**src/rtl/mux_pkg.sv**
```systemverilog
`default_nettype none
// ============================================================================
// Module : mux_pkg
// Brief  : Shared constants and helpers for the arbitrating multiplexer.
//          Provides the clog2 constant function and the arbitration mode
//          encodings (MODE_RR = round-robin, MODE_FIXED = ch0 highest).
// Rev    : 1.0  initial release
// ============================================================================
package mux_pkg;

  localparam logic MODE_RR    = 1'b0;
  localparam logic MODE_FIXED = 1'b1;

  // Ceiling log2, minimum result 1 so a 2-channel index is still one bit wide.
  function automatic int clog2(input int n);
    int r;
    r = 1;
    for (int i = 1; i < 31; i++) begin
      if ((1 << i) < n) r = i + 1;
    end
    return r;
  endfunction

endpackage : mux_pkg
`default_nettype wire

```
**src/rtl/rr_arbiter.sv**
```systemverilog
`default_nettype none
// ============================================================================
// Module : rr_arbiter
// Brief  : N_CH-way arbiter, round-robin or fixed priority.
//   clk, rst   : clock, synchronous active-high reset
//   req        : per-channel request
//   mode       : MODE_RR / MODE_FIXED
//   advance    : a grant issued this cycle is actually taken
//   grant      : one-hot grant (zero when no request)
//   grant_idx  : index of the granted channel
// Rev    : 1.0  initial release
// ============================================================================
module rr_arbiter
  import mux_pkg::*;
#(
  parameter  int N_CH = 4,
  localparam int CH_W = clog2(N_CH)
) (
  input  logic            clk,
  input  logic            rst,
  input  logic [N_CH-1:0] req,
  input  logic            mode,
  input  logic            advance,
  output logic [N_CH-1:0] grant,
  output logic [CH_W-1:0] grant_idx
);

  logic [CH_W-1:0] r_ptr;
  logic [CH_W-1:0] w_idx;
  logic            w_any;

  // Scan from the lowest-priority candidate to the highest so the last hit
  // wins. In round-robin mode candidates are ptr, ptr+1, ... modulo N_CH.
  always_comb begin
    int              v_c;
    logic [CH_W-1:0] v_sel;
    w_idx = '0;
    w_any = |req;
    for (int i = N_CH - 1; i >= 0; i--) begin
      if (mode == MODE_RR) begin
        v_c = int'(r_ptr) + i;
        if (v_c >= N_CH) v_c = v_c - N_CH;
      end else begin
        v_c = i;
      end
      v_sel = CH_W'(v_c);
      if (req[v_sel]) w_idx = v_sel;
    end
  end

  assign grant     = w_any ? (N_CH'(1) << w_idx) : '0;
  assign grant_idx = w_idx;

  // Pointer moves just past the winner, only on a taken round-robin grant.
  always_ff @(posedge clk) begin
    if (rst) begin
      r_ptr <= '0;
    end else if (advance && w_any && (mode == MODE_RR)) begin
      if (w_idx == CH_W'(N_CH - 1)) r_ptr <= '0;
      else                          r_ptr <= w_idx + CH_W'(1);
    end
  end

endmodule : rr_arbiter
`default_nettype wire

```
**src/rtl/rr_arb_mux.sv**
```systemverilog
`default_nettype none
// ============================================================================
// Module : rr_arb_mux
// Brief  : N_CH-channel, W-bit arbitrating multiplexer with valid/ready on
//          each input and a single registered output stage.
//   clk, rst   : clock, synchronous active-high reset
//   prio_mode  : 0 = round-robin, 1 = fixed priority (ch0 highest)
//   in_valid   : per-channel valid
//   in_data    : channel k at [k*W +: W]
//   in_ready   : one-hot or zero, channel accepted this cycle
//   out_valid  : output register holds data
//   out_data   : registered data
//   out_ch     : channel that supplied out_data
//   out_ready  : consumer accepts out_data
// Rev    : 1.0  initial release
// ============================================================================
module rr_arb_mux
  import mux_pkg::*;
#(
  parameter  int N_CH = 4,
  parameter  int W    = 8,
  localparam int CH_W = clog2(N_CH)
) (
  input  logic              clk,
  input  logic              rst,
  input  logic              prio_mode,
  input  logic [N_CH-1:0]   in_valid,
  input  logic [N_CH*W-1:0] in_data,
  output logic [N_CH-1:0]   in_ready,
  output logic              out_valid,
  output logic [W-1:0]      out_data,
  output logic [CH_W-1:0]   out_ch,
  input  logic              out_ready
);

  logic            r_out_valid;
  logic [W-1:0]    r_out_data;
  logic [CH_W-1:0] r_out_ch;

  logic            w_load_en;
  logic            w_advance;
  logic [N_CH-1:0] w_grant;
  logic [CH_W-1:0] w_idx;

  // The register can take a new word when empty or when its word leaves now.
  assign w_load_en = !r_out_valid || out_ready;
  // Reset suppresses any handshake so producers never see a lost accept.
  assign w_advance = w_load_en && !rst;

  rr_arbiter #(
    .N_CH (N_CH)
  ) u_arb (
    .clk       (clk),
    .rst       (rst),
    .req       (in_valid),
    .mode      (prio_mode),
    .advance   (w_advance),
    .grant     (w_grant),
    .grant_idx (w_idx)
  );

  assign in_ready = w_advance ? w_grant : '0;

  always_ff @(posedge clk) begin
    if (rst) begin
      r_out_valid <= 1'b0;
      r_out_data  <= '0;
      r_out_ch    <= '0;
    end else if (w_load_en) begin
      // With no request the word (if any) drains and the register empties.
      r_out_valid <= |in_valid;
      if (|in_valid) begin
        r_out_data <= in_data[int'(w_idx)*W +: W];
        r_out_ch   <= w_idx;
      end
    end
  end

  assign out_valid = r_out_valid;
  assign out_data  = r_out_data;
  assign out_ch    = r_out_ch;

endmodule : rr_arb_mux
`default_nettype wire

```
**config.mk**
```make
export PLATFORM = ihp-sg13g2
export DESIGN_NAME = rr_arb_mux
export DESIGN_NICKNAME = d
export VERILOG_FILES = /design/src/rtl/mux_pkg.sv /design/src/rtl/rr_arbiter.sv /design/src/rtl/rr_arb_mux.sv
export SDC_FILE = /design/constraint.sdc
export NUM_CORES = 1
export LEC_CHECK = 0
export BUFFER_PORTS_ARGS = -buffer_cell sg13g2_buf_2
export CAP_MARGIN = 20
export CORE_UTILIZATION = 51
export CTS_BUF_LIST = sg13g2_buf_4
export CTS_CLUSTER_DIAMETER = 40
export DETAILED_ROUTE_END_ITERATION = 6
export GPL_ROUTABILITY_DRIVEN = 0
export PLACE_DENSITY = 0.82
export SKIP_LAST_GASP = 1
export SLEW_MARGIN = 20
export SYNTH_ARGS = -nofsm -noshare
export SYNTH_HDL_FRONTEND = slang
export SYNTH_SLANG_ARGS = --single-unit
export TNS_END_PERCENT = 20
```
**constraint.sdc**
```tcl
create_clock -name clk -period 2 [get_ports clk]
set_input_delay 0.1 -clock clk [delete_from_list [all_inputs] [get_ports clk]]
set_output_delay 0.1 -clock clk [all_outputs]
set_load 0.01 [all_outputs]
```
; ---- Word level (Yosys, flattened, before mapping)
; Index checks and enable logic that the tools add are counted.
[totals]
reg_bits = 13
inputBits = 40
output_inout_bits = 15
word_cells = 55
[op_classes]
n_addsub = 8
magnitude_cmp = 8
n_eq_ne = 1
n_shift = 2
muxes = 23
n_bitwise = 1
reduce_logical = 8
[ops]
columns = op, n
row1 = indexed part select 32 x 6 -> 8 bit, 1
row2 = 2-to-1 mux 2 bit, 13
row3 = < comparator 2 x 3 -> 1 bit (second input constant), 4
row4 = greater-or-equal comparator 3 bit (second input constant), 3
row5 = binary-select mux 1 bit (select 2 bit), 4
row6 = 2-to-1 mux 4 bit, 2
row7 = subtractor 2 x 1 -> 2 bit (second input constant), 4
row8 = adder 2 x 2 -> 3 bit (second input constant), 2
row9 = 2-to-1 mux 1 bit, 4
row10 = OR reduction 4 bit, 1
row11 = << shifter 1 x 2 -> 4 bit (first input constant), 1
row12 = adder 2 x 1 -> 3 bit (second input constant), 1
row13 = greater-or-equal comparator 2 x 3 -> 1 bit (second input constant), 1
row14 = logical AND 1 bit, 3
row15 = adder 2 x 1 -> 2 bit (second input constant), 1
row16 = == test 2 bit (second input constant), 1
row17 = zero test 1 bit, 2
row18 = AND reduction 2 bit, 1
row19 = logical OR 1 bit, 1
row20 = inverter 1 bit, 1

; ---- Longest topological paths before layout
; Gate-level depths: netlist of the first run.
[depth]
ltp_word = 13
mapped_depth = 9
depth_no_buf = 7

; ---- Cells and area by module
; A second synthesis of the first run with hierarchy kept.
[unflattened]
hier_cells = 125
area_unflattened_um2 = 2061.1
[by_module_without_submodules]
columns = mod, instances, cells_per_inst, area_each_um2, seq_area_each_um2
row1 = rr_arb_mux, 1, 67, 1391.6, 538.9
row2 = rr_arbiter, 1, 58, 669.4, 98.0

; ---- Least setup slack after synthesis of the first run
; OpenSTA, ideal clock, no wires.
[synth_timing]
path_kind = register to register
start = register u_arb.r_ptr[0]
end = register r_out_data[1] (netlist: out_data[1])
arrival_time_ps = 1297
required_time_ps = 1873
setup_slack_ps = 576
stages_incl_launch_ff = 9
path_buffers = 2
period_less_slack_ps = 1424
path_cell_list = dfrbpq_1 buf_4 mux2_1 a221oi_1 and3_1 buf_4 nor3_2 a221oi_1 a21oi_1
[synth_between]
elab_chain_len = 11
[synth_rtl]
columns = item, line_no
row1 = "start, declared", rr_arbiter.sv:28  ; logic [CH_W-1:0] r_ptr;
row2 = "start signal, assigned", rr_arbiter.sv:60  ; else r_ptr <= w_idx + CH_W'(1);
row3 = adder 2 x 2 -> 3 bit, rr_arbiter.sv:41  ; v_c = int'(r_ptr) + i;
row4 = greater-or-equal comparator 3 bit or subtractor 2 x 1 -> 2 bit (tied branches), rr_arbiter.sv:42  ; if (v_c >= N_CH) v_c = v_c - N_CH;
row5 = 2-to-1 mux 2 bit, rr_arbiter.sv:42
row6 = 2-to-1 mux 2 bit, rr_arbiter.sv:40  ; if (mode == MODE_RR) begin
row7 = binary-select mux 1 bit (select 2 bit), rr_arbiter.sv:47  ; if (req[v_sel]) w_idx = v_sel;
row8 = 2-to-1 mux 1 bit (implied by the code), rr_arbiter.sv:47
row9 = 2-to-1 mux 2 bit (3 in series), rr_arbiter.sv:47
row10 = 2-to-1 mux 2 bit (*), rr_arbiter.sv:47
row11 = indexed part select 32 x 6 -> 8 bit (*), rr_arb_mux.sv:73  ; r_out_data <= in_data[int'(w_idx)*W +: W];
row12 = "end signal, assigned", rr_arb_mux.sv:73
row13 = "end, declared", rr_arb_mux.sv:37  ; logic [W-1:0] r_out_data;
; Mark *: on every way between the ends. The rest lies on a longest branch, timed or not. The select of a mux whose other input is x is not followed.
; A chain may end at the register's enable or synchronous reset.

; ---- Final worst setup path of the first run
[layout_timing]
start = register u_arb.r_ptr[0]
end = output in_ready[1]
[layout_between]
elab_chain_len = 13
[layout_rtl]
columns = item, line_no
row1 = adder 2 x 2 -> 3 bit, rr_arbiter.sv:41
row2 = greater-or-equal comparator 3 bit or subtractor 2 x 1 -> 2 bit (tied branches), rr_arbiter.sv:42
row3 = 2-to-1 mux 2 bit, rr_arbiter.sv:42
row4 = 2-to-1 mux 2 bit, rr_arbiter.sv:40
row5 = binary-select mux 1 bit (select 2 bit), rr_arbiter.sv:47
row6 = 2-to-1 mux 1 bit (implied by the code), rr_arbiter.sv:47
row7 = 2-to-1 mux 2 bit (3 in series), rr_arbiter.sv:47
row8 = 2-to-1 mux 2 bit (*), rr_arbiter.sv:47
row9 = << shifter 1 x 2 -> 4 bit (*), rr_arbiter.sv:51  ; assign grant = w_any ? (N_CH'(1) << w_idx) : '0;
row10 = 2-to-1 mux 4 bit (*), rr_arbiter.sv:51
row11 = 2-to-1 mux 4 bit (*), rr_arb_mux.sv:62  ; assign in_ready = w_advance ? w_grant : '0;
row12 = "end, declared", rr_arb_mux.sv:29  ; output logic [N_CH-1:0] in_ready,
; Marked as above.

==> metrics.txt, run 1 <==
status complete, no violations; area of the die 9936 um^2; HP Start rst; FF-to-FF End out_data[3]$_SDFFE_PP0P_; register bit total from synthesis 13; CTS resizes 0; dominant cells by area after synthesis dfrbpq_1 30%, o21ai_1 11%, a221oi_1 8.2%; non-filler instance count after layout 239; Most used DFF post-synth dfrbpq_1; crit start category flop; Fin Hold WS approximately 0.091 ns; Period minus WS final 1.880 ns; Post CTS Setup Buffer Count 0; Detailed Route WL 5.796 mm; Worst Path Arrival 1.78 ns; Slew headroom 86.31%; Clock Pin Slew Worst Setup and Hold Paths around 0.06 ns; worst path required time between 1.5 and 2 ns; period utilization 94.01%; vias in the first global route around 1,400; nets@finish 280; Max Cap Viol 0; CP max stage delay 0.22 ns; CTS Hold Buffers Added 0; f_max 531.9 MHz; initial antenna violation count 0; routed vias/inst 6.272; Diodes inserted 0; TritonRoute pass-1 iters 4; post-route cell area 2734 um^2; final core utilization around 70%; Num CTS Buffers 3; placed insts about 240; Worst Hold End out_ch[1]$_SDFFE_PP0P_; synth cell count leaders 26 x o21ai_1, 15 x a21oi_1, 15 x nor2_1; Setup WS post-layout 0.1198 ns; I/O pin count 55; fraction of layout cells with a size suffix above 1 approximately a quarter; pwr dens ~280 nW/um^2; worst hold path depth 2; grt ovf 0; Post-Syn Area per Cell 12.70 um^2; Reg2Reg Setup Slack 0.24 ns; reg2reg path depth 9; crit path kind flop to primary output; Clock Path Buffers 2; Clock Skew between 0.005 and 0.006 ns; # setup viols final 0; pin count of the biggest net entering global routing 9; Die Wd about 100 um; # port buffers between 50 and 60; Worst-Margin Slew 0.3432 ns; worst r2r src u_arb.r_ptr[0]$_SDFFE_PP0P_; Starting Density a little over half; drt drc 0; P_leak 85.38 nW; H-tree Lvls 1; Seq/Total Area, Yosys 29.85%; fin. max-slew vios 0; critical path's most frequent cell buf_1; area leader, netlist dfrbpq_1; tapcell count 0; gr usage total 8.061%; clk sink count 13; CTS Root Cell buf_4; Post-DRT Antenna Nets 0; Warnings, synthesis 1; Hold Crit Class primary input to flop; Area after DPL 2685 um^2; post-synth cell types 25; most common cell in the netlist o21ai_1; CTS tree done; post-synth top area share 29.85%; dpl hpwl 4.813 mm; power after layout 0.7584 mW; Die Height around 100 um; CP Capture Type primary output; first-pass GRT wire length 8.798 mm; later-pin clock latency in the skew report 0.18 ns; max-fanout violation count 0; core outline area 3890 um^2; Place WS 0.3012 ns; Fin Setup TNS 0 ns; VDD IR max 2.302 mV; # rows 16; CP max-delay cell dfrbpq_1; initial detailed-routing violation count 155; critical-path cell list buf_1 -> nand2b_1 -> o21ai_1 -> a21o_1 -> and3_1 -> buf_1 -> nor2_1 -> nor3_1 -> buf_2; Post-Syn Instances 168; Fin. Hold Viols 0; Max Fanout on Critical Path 8; Syn Std Cell Area 2134 um^2; RSZ-0062 raised after global routing false; Vias roughly 1,500; Area Overhead vs Synth 28.15%; DR WL/cell 24.25 um
cell families (layout without fill, tap and decap cells):
kind of cell | after synthesis | count (layout) | share of synthesized area, %
other | 1 | 13 | 0.3401
AO/OA/AOI/OAI | 64 | 64 | 32.40
flip-flops | 13 | 13 | 29.85
multiplexers | 2 | 2 | 1.701
AND/OR/NAND/NOR | 64 | 64 | 27.21
buffers and inverters | 24 | 83 | 8.503
state kept, by name, indices dropped and copies added, names as in the netlist:
signal       flops
out_ch           2
u_arb.r_ptr      2
out_data         8
out_valid        1
worst max path at each step:
| stage | end | slack (ns) | from |
|---|---|---|---|
| 6_report | in_ready[1] | 0.12 | u_arb.r_ptr[0]$_SDFFE_PP0P_ |
| 5_1_grt | in_ready[0] | 0.001 | u_arb.r_ptr[0]$_SDFFE_PP0P_ |
| 4_1_cts | in_ready[1] | 0.15 | u_arb.r_ptr[0]$_SDFFE_PP0P_ |
| 3_5_place_dp | out_data[5]$_SDFFE_PP0P_ | 0.30 | u_arb.r_ptr[0]$_SDFFE_PP0P_ |
| 3_3_place_gp | out_data[3]$_SDFFE_PP0P_ | 0.40 | u_arb.r_ptr[0]$_SDFFE_PP0P_ |
| 2_1_floorplan | out_data[1]$_SDFFE_PP0P_ | 0.58 | u_arb.r_ptr[0]$_SDFFE_PP0P_ |
layout by cell type (no fill, tap or decap), drive strengths merged, types with 5 or more instances in the layout:
master  instances
nand4           5
a21o            8
or3             6
tiehi          13
nor2b           6
buf            68
dfrbpq         13
inv            15
nand3           7
a221oi         12
nor2           15
nor3            6
o21ai          26
a21oi          18
nand2           9
critical path, delay by kind of cell (launching register included):
family	cells	cell delay (ns)
and+or+nand+nor	4	0.59
buffers and inverters	3	0.46
AOI/OAI and AO/OA	2	0.33
DFF	1	0.22
layer usage:
layer | GRT usage, % | vias to the layer above | wire length [um]
Metal5 | 0 | - | 0
Metal4 | 0 | 0 | 362
Metal3 | 11.01 | 79 | 2271
Metal2 | 22.73 | 673 | 3162
Metal1 | - | 747 | -
report_power, final:
part	total, mW	switching, mW	internal [mW]
Clock	0.121	0.0642	0.0571
Sequential	0.401	0.0114	0.390
Combinational	0.236	0.135	0.100
Total	0.758	0.211	0.547
area by class of cell:
class,instances,area [um^2]
tie,13,94.35
clock buffer,3,43.55
clock inverter,1,5.443
timing repair buffer,65,569.7
sequential,13,636.9
multi-input combinational,130,1308
fill,209,1156
inverter,14,76.20
Power figures use the tool's default switching activity.
==> run 2: changes to the inputs <==
PLACE_DENSITY = 0.83   (was 0.82)
SYNTH_HIERARCHICAL = 1   (was not set)
==> metrics.txt, run 2 <==
Num CTS Buffers 3 (unchanged); max reg flops 8 (unchanged); most common cell in the netlist o21ai_1; Most used DFF post-synth dfrbpq_1; post-synth cell types 34 (+36%); Post-Syn Area per Cell 16.49 um^2 (+30%); register bit total from synthesis 13 (unchanged); CTS resizes 0 (unchanged); Comb pwr share 26.6% (-4.5 points); Post CTS Setup Buffer Count 0 (unchanged); Pint 0.5312 mW (-2.9%); later-pin clock latency in the skew report 0.17 ns (about the same); Die Wd 98.57 um (-1.1%); nets@finish 237 (-15%); Post-Syn Instances 125 (-26%); TritonRoute pass-1 iters 4 (unchanged); CTS Hold Buffers Added 0 (unchanged); Critical path origin u_arb/r_ptr[1]$_SDFFE_PP0P_; CTS Root Cell buf_4; HP Start out_ready; Period minus WS final 1.855 ns (-0.02541 ns); I/O pin count 55 (unchanged); Die Height 98.57 um (-1.1%); first-pass GRT wire length 7.682 mm (-13%); Fin. Hold Viols 0 (unchanged); initial detailed-routing violation count 79 (-49%); Sw Ratio 21.70% (-6.1 points); Max Cap Viol 0 (unchanged); worst path required time 2.04 ns (+0.14 ns); Detailed Route WL 5.066 mm (-13%); footprint of the multi-input gates 1225 um^2 (-6.4%); Warnings, synthesis 4 (+3); gr usage total 7.167% (-0.89 points); Worst Path Arrival 1.90 ns (+0.12 ns); CP max stage delay 0.22 ns (about the same); pwr dens 259.7 nW/um^2 (-6.4%); H-tree Lvls 1 (unchanged); status complete, no violations; crit path kind flop to flop; fin. max-slew vios 0 (unchanged); Hold Crit Class primary input to flop; Clock Power Share 16.7% (+0.7 points); Clock Pin Slew Worst Setup and Hold Paths 0.05 ns (about the same); Syn Std Cell Area 2061 um^2 (-3.4%); CP Capture Type flop; vias in the first global route 1,176 (-15%); drt drc 0 (unchanged); area of the die 9716 um^2 (-2.2%); # setup viols final 0 (unchanged); RSZ-0062 raised after global routing false; most common cell after layout, fill and taps aside buf_2; Post-DRT Antenna Nets 0 (unchanged); post-route cell area 2613 um^2 (-4.4%); synth cell count leaders 18 x o21ai_1, 13 x dfrbpq_1, 10 x nand3_1; period utilization 92.74% (-1.3 points); CTS tree done; Fin Setup TNS 0 ns (unchanged); Seq/Total Area, Yosys 30.90% (+1.1 points); Area Overhead vs Synth 26.76%; Area after DPL 2564 um^2 (-4.5%); grt ovf 0 (unchanged); CP max-delay cell nand4_1; DR WL/cell 25.85 um (+6.6%); clk sink count 13 (unchanged); register area 636.9 um^2 (unchanged); Slew headroom 90.54% (+4.2 points); f_max 539.2 MHz (+1.4%); # rows 16 (unchanged); crit start category flop; P_leak 90.25 nW (+5.7%); fraction of layout cells with a size suffix above 1 36.73% (+11 points); NetSw 0.1472 mW (-30%); Worst-Margin Slew 0.2372 ns (-0.1060 ns); most frequent cells in the layout 54 x buf_2, 18 x o21ai_1, 13 x dfrbpq_1, 13 x tiehi, 10 x nand3_1; Clock Path Buffers 2 (unchanged); fillcell total 188 (-10%); Diodes inserted 0 (unchanged); post-synth top area share 30.90% (+1.1 points); Vias 1,198 (-20%); critical-path cell list buf_1 -> nand2b_1 -> mux2_1 -> o21ai_1 -> nand4_1 -> and2_2 -> inv_1 -> buf_8 -> mux4_1 -> nand3_1 -> a21oi_2; sequential share of power 56.7% (+3.8 points); area leader, netlist dfrbpq_1; initial antenna violation count 0 (unchanged); dpl hpwl 4.355 mm (-9.5%); core outline area 3803 um^2 (-2.2%); routed vias/inst 6.112 (-2.5%); # port buffers 54 (unchanged); tapcell count 0 (unchanged); Reg2Reg Setup Slack 0.15 ns (-0.09 ns); pin count of the biggest net entering global routing 9 (unchanged); VDD IR max 2.342 mV (+1.7%); Starting Density 54.20% (-0.65 points); max-fanout violation count 0 (unchanged); worst r2r src u_arb/r_ptr[1]$_SDFFE_PP0P_; dominant cells by area after synthesis dfrbpq_1 31%, mux4_1 15%, o21ai_1 7.9%; Max Fanout on Critical Path 8 (unchanged); Clock Skew 0.0003668 ns (-0.004753 ns)
## run 2: changes by cell type after synthesis, sizes merged, moves of 4 or more
cell,change
and2,+8
o21ai,-8
or3,-5
nand2,-4
nor3,-5
a221oi,-11
inv,-9
mux4,+8
a21oi,-5
nor2,-9
a21o,-7
## run 2: layout make-up
type                            instances  area share (%)
Clock inverter                          1          0.2083
Timing Repair Buffer                   64           22.15
Sequential cell                        13           24.37
Clock buffer                            3           1.667
Inverter                                5           1.111
Tie cell                               13           3.611
Multi-Input combinational cell         97           46.87
## run 2: path summary, 6_finish.rpt
check	to	cells past startpoint
setup / recovery	out_data[5]$_SDFFE_PP0P_	11
hold / removal	out_valid$_SDFFE_PP0P_	3
setup reg to reg	out_data[5]$_SDFFE_PP0P_	11
hold reg to reg	out_data[0]$_SDFFE_PP0P_	2
## run 2: worst max-delay path: cells and delay by family (launching register included)
family	cells	cell delay, ns
multiplexers	2	0.28
AO/OA/AOI/OAI	2	0.15
flip-flops	1	0.21
AND/OR/NAND/NOR	4	0.61
buffers and inverters	3	0.50
## run 2: stage by stage
stage / util, % / hold WS [ns] / power (mW) / setup slack, ns / instances
6_report: 68.70 / 0.1934 / 0.6785 / 0.1453 / 196
5_1_grt: 68.70 / 0.2092 / 0.7092 / 0.008298 / 196
4_1_cts: 68.70 / 0.1883 / 0.6816 / 0.1477 / 196
3_5_place_dp: 67.41 / 0.3048 / 0.5691 / 0.1841 / 192
3_3_place_gp: 67.41 / 0.3061 / 0.5606 / 0.2934 / 192
2_1_floorplan: - / 0.1527 / 0.5082 / 0.5146 / 136
## run 2: cell families (layout without fill, tap and decap cells)
group	after synthesis	in the layout	share of synthesized area [%]
and+or+nand+nor	52	52	24.47
other	2	13	0.7043
muxes	10	10	16.55
buffers and inverters	13	73	8.979
DFF	13	13	30.90
AOI/OAI and AO/OA	35	35	18.39
## run 2: power groups by stage
stage	clock [mW]	sequential [mW]	combinational (mW)
6_report	0.113	0.385	0.181
5_1_grt	0.128	0.386	0.195
4_1_cts	0.117	0.385	0.180
3_5_place_dp	0	0.390	0.180
3_3_place_gp	0	0.388	0.172
2_1_floorplan	0	0.392	0.116
## run 2: metal layers
metal	share of wire (%)	wire (um)	vias to the layer above	track usage [%]
Metal3	40	2025	60	9.935
Metal5	0	0	-	0
Metal4	6.2	314	0	0.1546
Metal2	54	2726	536	19.90
Metal1	-	-	602	-
==> run 3: changes to the inputs <==
--- a/config.mk
+++ b/config.mk
@@ -14,3 +14,3 @@
 export GPL_ROUTABILITY_DRIVEN = 0
-export PLACE_DENSITY = 0.83
+export PLACE_DENSITY_LB_ADDON = 0.12
 export SKIP_LAST_GASP = 1
==> constraint.sdc (replaced) <==
create_clock -name clk -period 2 [get_ports clk]
set_input_delay 0 -clock clk [delete_from_list [all_inputs] [get_ports clk]]
set_output_delay 0 -clock clk [all_outputs]
set_load 0.01 [all_outputs]
==> metrics.txt, run 3 (synthesized netlist as in run 2, its figures left out) <==
# port buffers 54 (unchanged); Clock Path Buffers 2 (unchanged); crit start category flop; RSZ-0062 raised after global routing false; P_leak 89.29 nW (-1.1%); Period minus WS final 1.816 ns (-0.03847 ns); # setup viols final 0 (unchanged); Die Wd 98.57 um (unchanged); later-pin clock latency in the skew report 0.17 ns (about the same); max-fanout violation count 0 (unchanged); Area Overhead vs Synth 26.06%; post-route cell area 2598 um^2 (-0.56%); drt drc 0 (unchanged); Num CTS Buffers 3 (unchanged); Max Cap Viol 0 (unchanged); CTS Hold Buffers Added 0 (unchanged); nets@finish 237 (unchanged); clk sink count 13 (unchanged); worst path required time 2.05 ns (about the same); Max Fanout on Critical Path 8 (unchanged); # rows 16 (unchanged); CTS Root Cell buf_4; CTS tree done; fraction of layout cells with a size suffix above 1 36.73% (unchanged); TritonRoute pass-1 iters 4 (unchanged); routed vias/inst 5.923 (-3.1%); Vias 1,161 (-3.1%); CTS resizes 0 (unchanged); VDD IR max 1.610 mV (-31%); gr usage total 7.178% (+0.011 points); Slew headroom 82.57% (-8.0 points); Metal3 WL 2.431 mm (+20%); initial antenna violation count 0 (unchanged); CP Capture Type flop; Worst-Margin Slew 0.4371 ns (+0.1999 ns); initial detailed-routing violation count 52 (-34%); most common cell after layout, fill and taps aside buf_2; crit path kind flop to flop; non-filler instance count after layout 196 (unchanged); vias in the first global route 1,271 (+8.1%); DR WL/cell 24.24 um (-6.2%); first-pass GRT wire length 7.754 mm (+0.94%); tapcell count 0 (unchanged); Post-DRT Antenna Nets 0 (unchanged); placed insts 192 (unchanged); dpl hpwl 4.019 mm (-7.7%); Clock Skew 0.001759 ns (+0.001392 ns); Diodes inserted 0 (unchanged); H-tree Lvls 1 (unchanged); final core utilization 68.32% (-0.38 points); Die Height 98.57 um (unchanged); core outline area 3803 um^2 (unchanged); I/O pin count 55 (unchanged); max reg flops 8 (unchanged); pwr dens 257.9 nW/um^2 (-0.69%); period utilization 90.81% (-1.9 points); Fin. Hold Viols 0 (unchanged); Worst Path Arrival 1.86 ns (-0.04 ns); fin. max-slew vios 0 (unchanged); pin count of the biggest net entering global routing 9 (unchanged); area of the die 9716 um^2 (unchanged); Fin Setup TNS 0 ns (unchanged); Post CTS Setup Buffer Count 0 (unchanged); wire length on Metal2 2.253 mm (-17%); Detailed Route WL 4.751 mm (-6.2%); f_max 550.6 MHz (+2.1%); most frequent cells in the layout 55 x buf_2, 18 x o21ai_1, 13 x dfrbpq_1, 13 x tiehi, 10 x nand3_1; Clock Pin Slew Worst Setup and Hold Paths 0.05 ns (about the same); status complete, no violations; Starting Density 54.20% (unchanged); Area after DPL 2549 um^2 (-0.57%); Hold Crit Class primary input to flop; grt ovf 0 (unchanged); Metal4 wire length 66 um (-79%)
[run 3: changes by cell type in the layout (fill, tap and decap cells not counted)]
cell,change
buf_8,-1
buf_2,+1
[run 3: critical path, cell delays in order, from the launching register on]
cell	delay, ns
dfrbpq_1	0.21
buf_1	0.15
and2_1	0.13
a22oi_1	0.06
nand4_1	0.06
nand4_1	0.23
and2_2	0.17
inv_1	0.07
buf_2	0.20
mux4_1	0.20
nand3_1	0.13
a21oi_2	0.08
[run 3: path summary, 6_finish.rpt]
| kind | end | slack [ns] | cells after the start | startpoint |
|---|---|---|---|---|
| max reg2reg | out_data[4]$_SDFFE_PP0P_ | 0.18 | 11 | u_arb/r_ptr[1]$_SDFFE_PP0P_ |
| max | out_data[4]$_SDFFE_PP0P_ | 0.18 | 11 | u_arb/r_ptr[1]$_SDFFE_PP0P_ |
| min reg2reg | out_data[5]$_SDFFE_PP0P_ | 0.32 | 2 | out_data[5]$_SDFFE_PP0P_ |
| min | out_data[7]$_SDFFE_PP0P_ | 0.17 | 4 | out_ready |
[run 3: per-layer routing]
layer | up-vias | share of wire [%] | global-route usage [%]
Metal4 | 0 | 1.4 | 0
Metal2 | 535 | 47 | 16.65
Metal3 | 20 | 51 | 12.51
Metal5 | - | 0 | 0
Metal1 | 606 | - | -
[run 3: area by class of cell]
| class | instances | area [um^2] |
|---|---|---|
| clock buffer | 3 | 43.55 |
| timing repair buffer | 64 | 564.3 |
| fill | 204 | 1205 |
| multi-input combinational | 97 | 1225 |
| clock inverter | 1 | 5.443 |
| inverter | 5 | 29.03 |
| sequential | 13 | 636.9 |
| tie | 13 | 94.35 |
[run 3: where the power goes]
group,total (mW),internal [mW],switching [mW]
clock,0.109,0.0568,0.0520
sequential,0.385,0.376,0.00894
combinational,0.176,0.0961,0.0797
[run 3: stage by stage]
step | power [mW] | setup slack, ns | hold WS (ns)
floorplan | 0.5082 | 0.5146 | 0.05272
global route | 0.6984 | 0.05910 | 0.1922
global placement | 0.5597 | 0.3005 | 0.2446
finish | 0.6701 | 0.1837 | 0.1708
CTS | 0.6715 | 0.2079 | 0.1629
detailed placement | 0.5645 | 0.2233 | 0.2487
